--- src/rtl/fir_pkg.sv ---
// Shared constants, FSM state type and index helpers for the time-multiplexed FIR.
package fir_pkg;
  localparam int DATA_W = 16;
  localparam int PROD_W = 2 * DATA_W;

  typedef enum logic [1:0] {IDLE, MAC, DRAIN, DONE} state_t;

  function automatic int clog2(input int n);
    int r;
    r = 0;
    while ((1 << r) < n) r++;
    return r;
  endfunction

  // (base - dec) mod n, for base in [0,n) and dec in [0,n]
  function automatic int mod_dec(input int base, input int dec, input int n);
    return (base >= dec) ? base - dec : base + n - dec;
  endfunction
endpackage

--- src/rtl/fir_delay_line.sv ---
// Circular sample history; read port addressed by age (0 = newest sample).
module fir_delay_line
  import fir_pkg::*;
#(
  parameter int TAPS = 8,
  parameter int DW   = 16,
  localparam int PW  = clog2(TAPS)
) (
  input  logic          clk,
  input  logic          rst_n,
  input  logic          we,
  input  logic [DW-1:0] din,
  input  logic [PW-1:0] age,
  output logic [DW-1:0] dout
);
  logic [TAPS-1:0][DW-1:0] mem;
  logic [PW-1:0]           wr_ptr;
  logic [PW-1:0]           rd_idx;

  always_ff @(posedge clk or negedge rst_n) begin
    if (!rst_n) begin
      mem    <= '0;
      wr_ptr <= '0;
    end else if (we) begin
      mem[wr_ptr] <= din;
      wr_ptr      <= (wr_ptr == PW'(TAPS - 1)) ? '0 : wr_ptr + 1'b1;
    end
  end

  // wr_ptr points at the next free slot, so the newest sample sits at wr_ptr-1
  assign rd_idx = PW'(mod_dec(int'(wr_ptr), int'(age) + 1, TAPS));
  assign dout   = mem[rd_idx];
endmodule

--- src/rtl/fir_mac_scheduler.sv ---
// Serial FIR: one shared multiplier, TAPS MAC cycles per sample, valid/ready output.
// Optional FIR_ROUND_SAT_EN: round half-up and saturate the output instead of truncating.
module fir_mac_scheduler #(
  parameter int TAPS      = 8,
  parameter int DATA_W    = fir_pkg::DATA_W,
  parameter int OUT_W     = 16,
  parameter int OUT_SHIFT = 0,
  localparam int AW       = fir_pkg::clog2(TAPS)
) (
  input  logic                  clk,
  input  logic                  rst_n,
  input  logic                  in_valid,
  output logic                  in_ready,
  input  logic [DATA_W-1:0]     in_data,
  input  logic                  coef_we,
  input  logic [AW-1:0]         coef_addr,
  input  logic [DATA_W-1:0]     coef_data,
  output logic                  busy,
  output logic [DATA_W-1:0]     mul_a,
  output logic [DATA_W-1:0]     mul_b,
  input  logic [2*DATA_W-1:0]   mul_p,
  output logic                  y_valid,
  input  logic                  y_ready,
  output logic [OUT_W-1:0]      y_data
);
  import fir_pkg::*;

  localparam int ACC_W = 2 * DATA_W + AW;

  state_t                     state, nxt;
  logic [AW-1:0]              k;
  logic [ACC_W-1:0]           acc;
  logic [2*DATA_W-1:0]        p_reg;
  logic [TAPS-1:0][DATA_W-1:0] coef;
  logic [DATA_W-1:0]          x_k;
  logic [OUT_W-1:0]           y_shaped;
  logic                       accept, last_k;

  assign accept = (state == IDLE) && in_valid;
  assign last_k = (k == AW'(TAPS - 1));

  fir_delay_line #(.TAPS(TAPS), .DW(DATA_W)) u_dl (
    .clk   (clk),
    .rst_n (rst_n),
    .we    (accept),
    .din   (in_data),
    .age   (k),
    .dout  (x_k)
  );

  always_ff @(posedge clk or negedge rst_n) begin
    if (!rst_n) state <= IDLE;
    else        state <= nxt;
  end

  always_ff @(posedge clk or negedge rst_n) begin
    if (!rst_n) begin
      k     <= '0;
      acc   <= '0;
      p_reg <= '0;
      coef  <= '0;
    end else begin
      p_reg <= mul_p;
      if (state == IDLE && coef_we && int'(coef_addr) < TAPS)
        coef[coef_addr] <= coef_data;
      case (state)
        IDLE: if (in_valid) begin
          acc <= '0;
          k   <= '0;
        end
        // p_reg lags one cycle, so the first MAC cycle has nothing to add yet
        MAC: begin
          if (k != '0) acc <= acc + ACC_W'(p_reg);
          if (!last_k) k <= k + 1'b1;
        end
        DRAIN: acc <= acc + ACC_W'(p_reg);
        default: ;
      endcase
    end
  end

  always_comb begin
    nxt = state;
    case (state)
      IDLE:    if (in_valid) nxt = MAC;
      MAC:     if (last_k)   nxt = DRAIN;
      DRAIN:                 nxt = DONE;
      DONE:    if (y_ready)  nxt = IDLE;
      default:               nxt = IDLE;
    endcase
  end

`ifdef FIR_ROUND_SAT_EN
  localparam logic [ACC_W:0] RND = ((ACC_W+1)'(1) << OUT_SHIFT) >> 1;
  logic [ACC_W:0] rnd_sum;
  assign rnd_sum  = ({1'b0, acc} + RND) >> OUT_SHIFT;
  assign y_shaped = (rnd_sum > (ACC_W+1)'({OUT_W{1'b1}})) ? '1 : rnd_sum[OUT_W-1:0];
`else
  assign y_shaped = OUT_W'(acc >> OUT_SHIFT);
`endif

  always_comb begin
    in_ready = 1'b0;
    busy     = (state != IDLE);
    mul_a    = '0;
    mul_b    = '0;
    y_valid  = 1'b0;
    y_data   = '0;
    case (state)
      IDLE: in_ready = rst_n;
      MAC: begin
        mul_a = x_k;
        mul_b = coef[k];
      end
      DONE: begin
        y_valid = 1'b1;
        y_data  = y_shaped;
      end
      default: ;
    endcase
  end
endmodule

--- config.mk ---
export PLATFORM = ihp-sg13g2
export DESIGN_NAME = fir_mac_scheduler
export DESIGN_NICKNAME = d
export VERILOG_FILES = /design/src/rtl/fir_pkg.sv /design/src/rtl/fir_delay_line.sv /design/src/rtl/fir_mac_scheduler.sv
export SDC_FILE = /design/constraint.sdc
export NUM_CORES = 1
export LEC_CHECK = 0
export ABC_AREA = 1
export ABC_CLOCK_PERIOD_IN_PS = 2700
export BUFFER_PORTS_ARGS = -buffer_cell sg13g2_buf_2
export CORE_MARGIN = 20
export CORE_UTILIZATION = 53
export CTS_CLUSTER_DIAMETER = 120
export DETAILED_ROUTE_END_ITERATION = 8
export PLACE_DENSITY = 0.8
export SETUP_SLACK_MARGIN = 0.02
export SYNTH_ARGS = -nofsm -noshare
export SYNTH_HDL_FRONTEND = slang
export SYNTH_HIERARCHICAL = 1
export SYNTH_SLANG_ARGS = --single-unit
--- constraint.sdc ---
create_clock -name clk -period 2.7 [get_ports clk]
set_input_delay 0.135 -clock clk [delete_from_list [all_inputs] [get_ports clk]]
set_output_delay 0.135 -clock clk [all_outputs]
set_load 0.01 [all_outputs]
### Word level (Yosys, flattened, before mapping)

Cells that the tools add are included.

* bitwise operators: 0
* magnitude comparators: 7
* $add $sub $neg: 7
* multipliers: 0
* shifts and indexed selects: 0
* div/mod/pow operators: 0
* multiplexer cells: 27
* reduce and logical (&&, ||, !) cells: 12
* equal/unequal tests: 10

Operators with widths (count)
* bitwise mux 128 bit: 2
* two-way mux 16 bit: 7
* one-hot mux 35 bit (3 select lines): 1
* binary-select mux 16 bit (select 3 bit): 2
* demux 16 bit (select 3 bit): 2
* two-way mux 35 bit: 2
* adder 35 x 32 -> 35 bit: 1
* < comparator 3 x 4 -> 1 bit (second input constant): 4
* two-way mux 3 bit: 4
* != test 2 bit (second input constant): 5
* adder 3 x 1 -> 3 bit (second input constant): 3
* AND reduction 3 bit: 3
* one-hot mux 2 bit (4 select lines): 1
* equality test 3 bit (second input constant): 2
* >= comparator 3 x 1 -> 1 bit (second input constant): 2
* two-way mux 2 bit: 3
* one-hot mux 3 bit (2 select lines): 1
* nonzero test 3 bit: 2
* subtractor 3 bit: 2
* adder 3 x 1 -> 4 bit (second input constant): 1
* equality test 2 bit (second input constant): 2
* >= comparator 3 x 4 -> 1 bit: 1
* logical AND 1 bit: 4
* nonzero test 2 bit: 2
* other kinds (3): 4

* latch bits: 0
* bits in writable memories: 0
* bits in registers: 331
* word-level logic and storage cells: 84
* ROM bits: 0
* output and inout bits: 51
* bits of input ports: 72
* memories kept: 0

### Depth between registers and ports, before layout

* depth after elaboration: 6
* gate-level depth with buffers: 20
* gate-level depth less buffers: 20

### Cells and area by module

The synthesis kept the hierarchy.

By module, submodules not included
* fir_mac_scheduler: seq. area each 8083.2 sq um, area each 13987.1 sq um, cells an instance 865, times used 1
* fir_delay_line: seq. area each 6417.5 sq um, area each 12087.5 sq um, cells an instance 836, times used 1

### Worst setup path after synthesis

Ideal clock, no wire load.

* kind: flip-flop to flip-flop
* start: register acc[0]
* end: register acc[15]
* buffers on the path: 0
* setup time: 0.117 ns
* arrival time: 1.403 ns
* period minus slack after synthesis: 1.519 ns
* stages on the path, launching flop included: 21
* setup slack: 1.181 ns
* data required time: 2.583 ns
* cell sequence: dfrbpq_1 nand2_2 o21ai_1 nand2_2 nand2_2 nand2_2 nand3_1 nand3_1 nand2_2 nand3_1 nand2_2 nand3_1 nand2_2 nand2_2 nand2_2 nand2_2 nand2_2 nand2_2 nand2_2 nand3_1 nand2_1

* longest elaborated chain between the ends: 3

Ends and longest elaborated chain
* start: declaration: RTL line fir_mac_scheduler.sv:32 `logic [ACC_W-1:0] acc;`
* start signal: assignment: RTL line fir_mac_scheduler.sv:73 `if (k != '0) acc <= acc + ACC_W'(p_reg);`
* start signal: assignment: RTL line fir_mac_scheduler.sv:76 `DRAIN: acc <= acc + ACC_W'(p_reg);`
* adder 35 x 32 -> 35 bit (*): RTL line fir_mac_scheduler.sv:73, fir_mac_scheduler.sv:76
* two-way mux 35 bit: RTL line fir_mac_scheduler.sv:73
* one-hot mux 35 bit (3 select lines) (*): RTL line fir_mac_scheduler.sv:66 `case (state)`

Mark *: on every way between the ends. The rest lies on a longest branch, timed or not. The select of a mux whose other input is x is not followed.
A chain may end at the register's enable or synchronous reset.

### Worst setup path after layout

* start: register k[0]
* end: output mul_a[7]

* longest elaborated chain between the ends: 6
* elaborated cells between the ends (all ways): 8
* those cells by class: add/sub: 3; order compare: 1; mux: 4

Ends and longest elaborated chain
* start: declaration: RTL line fir_mac_scheduler.sv:31 `logic [AW-1:0] k;`
* start signal: assignment: RTL line fir_mac_scheduler.sv:74 `if (!last_k) k <= k + 1'b1;`
* adder 3 x 1 -> 4 bit (*): RTL line fir_delay_line.sv:31 `assign rd_idx = PW'(mod_dec(int'(wr_ptr), int'(age) + 1, TAPS));`
* >= comparator 3 x 4 -> 1 bit or subtractor 3 bit (tied branches): RTL line fir_pkg.sv:17 `return (base >= dec) ? base - dec : base + n - dec;`
* two-way mux 3 bit (*): RTL line fir_pkg.sv:17
* binary-select mux 16 bit (select 3 bit) (*): RTL line fir_delay_line.sv:32 `assign dout = mem[rd_idx];`
* two-way mux 16 bit (implied by the code) (*): RTL line fir_delay_line.sv:32
* net x_k[7]: RTL line fir_mac_scheduler.sv:35 `logic [DATA_W-1:0] x_k;`
* two-way mux 16 bit (*): RTL line fir_mac_scheduler.sv:109 `case (state)`
* end: declaration: RTL line fir_mac_scheduler.sv:19 `output logic [DATA_W-1:0] mul_a,`

The timed path passes the listed nets; every way through them passes the cells marked *. The select of a mux whose other input is x is not followed.

==> run summary <==
Final Core Density = 0.626
Worst path slowest cell = dfrbpq_1
Final Power = 20,300 uW
CP max FO = 8
max-slew violations = 0
Hold WC Path Type = in2async
CP bufs+invs = 6
CTS Buf Count = 47
Core ar. = 0.0477 mm2
most frequent cell after synthesis = nand2_1
H-tree levels = 3
synth top area cells = dfrbpq_1 56%, nand2_1 12%, o21ai_1 9.3%
initial antenna violation count = 0
R2R Path End = u_dl/mem[107]
Fmax = 418 MHz
status = complete, no violations
Crit Path Category = reg2out
Critical Path AT = 2.26 ns
Worst path depth = 17
I/O pin total = 123
Clock Tree Buf Depth = 3
CP Launch Point = k[0]
mapped cell area = 0.0261 mm2
crit path cell chain = buf_1, xnor2_1, nand2_1, inv_1, a21oi_2, nand2_2, nand2_2, buf_1, buf_1, buf_2, nand2b_1, nand3_1, nand2_1, nand2_1, nand2_1, nor2b_1, buf_2
CP max stage delay = 0.24 ns
post-DP HPWL = 37,900 um
WL final = 51,400 um
worst slew pin tran = 0.465 ns
max_slew headroom = 0.815
grt ovf = 0
placed insts = 1,883
tap cells = 0
drt drc = 0
R2R depth = 8
worst skew pair latency = 0.30 ns
Setup crit end = mul_a[7]
YS warnings = 4
LEAKAGE = 1.32 uW
first-pass GRT wire length = 81,100 um
die area = 0.0685 mm2
max-fanout violation count = 0
vias in the first global route = 12,200
Syn Area/Cell = 15.3 um2
total track usage = 0.0969
most used cell, CP = nand2_1
FF+latch count, synth = 296
top-area cell type share of the netlist area = 0.556
Final nets = 2,028
top cells by count, synth = 435 x nand2_1, 296 x dfrbpq_1, 266 x o21ai_1
WP data required = 2.57 ns
maxcap violations = 0
post-synth cell types = 28
total clock sinks = 296
TritonCTS clock tree = built
clk_skew = 0.00749 ns
Final Cycle Share = 0.886
Detail Route Antenna Nets = 0
Syn Inst Count = 1,701
largest net degree at the start of global routing = 9
Initial Util = 0.547
CP top delay family = buffers and inverters
root buf cell = buf_8
Starting DRT DRC Count = 637
Max IR drop VDD = 19,100 uV
FF-to-FF Start = state[0]
WL/cell = 26.2 um
chip width = 262 um
Tmin final = 2.39 ns
endpoints failing hold = 0
Synth area leader = dfrbpq_1
n_diodes = 0
Final Non-Filler Cells = 1,958
via/cell ratio = 6.35
PortBufs = 106
GP Congestion = 0.551
leading registers by flop count = coef x128, u_dl/mem x128
Die Ht = 262 um
ys flop type = dfrbpq_1
setup_tns = 0 ns
area delta synth->final = 14.4%
PD cells = 680 mW/mm2
Syn Nets = 1,773
share of cells above drive strength 1 = 0.0986
via count = 12,400
sequential area share after synthesis = 0.556
Worst setup SP type = flip-flop
row count = 57
drt first pass iters = 5
RSZ-0062 raised after global routing = false
final setup vio count = 0
clock-pin transition on the worst setup and hold timing paths = 0.02 ns
FF-to-FF setup slack = 0.86 ns
Worst setup EP type = primary output
[logic make-up (layout without fill, tap and decap cells)]
| group | after synthesis | in the layout | share of synthesized area |
|---|---|---|---|
| flip-flops | 296 | 296 | 0.556 |
| buffers and inverters | 263 | 520 | 0.0687 |
| AND/OR/NAND/NOR | 747 | 747 | 0.228 |
| AO/OA/AOI/OAI | 380 | 380 | 0.139 |
| XOR/XNOR | 15 | 15 | 0.00835 |
[placed cells by master, fill, tap and decap left out, drive strengths merged]
cell type    count
buf            348
inv            156
and2             2
xnor2            9
o21ai          266
nor2            62
nand2          452
dlygate4sd3     16
a221oi          14
or2              4
nor3             1
xor2             6
dfrbpq         296
a22oi           50
a21o             3
a21oi           47
nand3          119
nand2b          76
nor2b           27
nand3b           4
[worst min-delay path by stage]
stage | to | slack [ns] | depth (start not counted)
after floorplan | p_reg[0] | 0.17 | 0
after global placement | p_reg[0] | 0.23 | 1
after detailed placement | p_reg[8] | 0.23 | 1
after CTS | acc[5] | 0.04 | 1
after global routing | acc[5] | 0.03 | 1
final | acc[5] | 0.06 | 1
[what timing repair did]
item | in CTS | in global routing
setup endpoints to repair | 0 | 7
endpoints found under the hold margin | 16 | 0
hold buffers | 16 | 0
setup buffers | 0 | 8
resized for setup | 0 | 1
[through the flow]
step	hold WS, ns	worst slack, ns	area [um2]
4_1_cts	0.0383	0.245	29800
3_5_place_dp	0.226	0.595	27500
6_report	0.0622	0.309	29800
3_3_place_gp	0.226	0.618	27500
2_1_floorplan	0.167	1.18	26100
5_1_grt	0.0348	0.0472	29800
[area by class of cell]
class	instances	area (um2)
clock buffer	49	2030
clock inverter	2	21.8
fill	2363	17800
inverter	154	851
multi-input combinational	1142	9780
sequential	296	14500
timing repair buffer	315	2660
[routing by layer]
metal | track usage | vias up | share of wire | routed length [um]
Metal1 | - | 6299 | - | -
Metal2 | 0.247 | 5752 | 0.52 | 27000
Metal3 | 0.149 | 383 | 0.43 | 22000
Metal4 | 0.00157 | 2 | 0.046 | 2370
Metal5 | 0 | - | 0.00019 | 10
[report_power, final]
part	switching (uW)	internal, uW	total, uW
logic	4510	2990	7500
clock network	1260	2400	3660
registers	658	8480	9140
total	6430	13900	20300
Note: power is estimated with default switching activity, not from simulation.
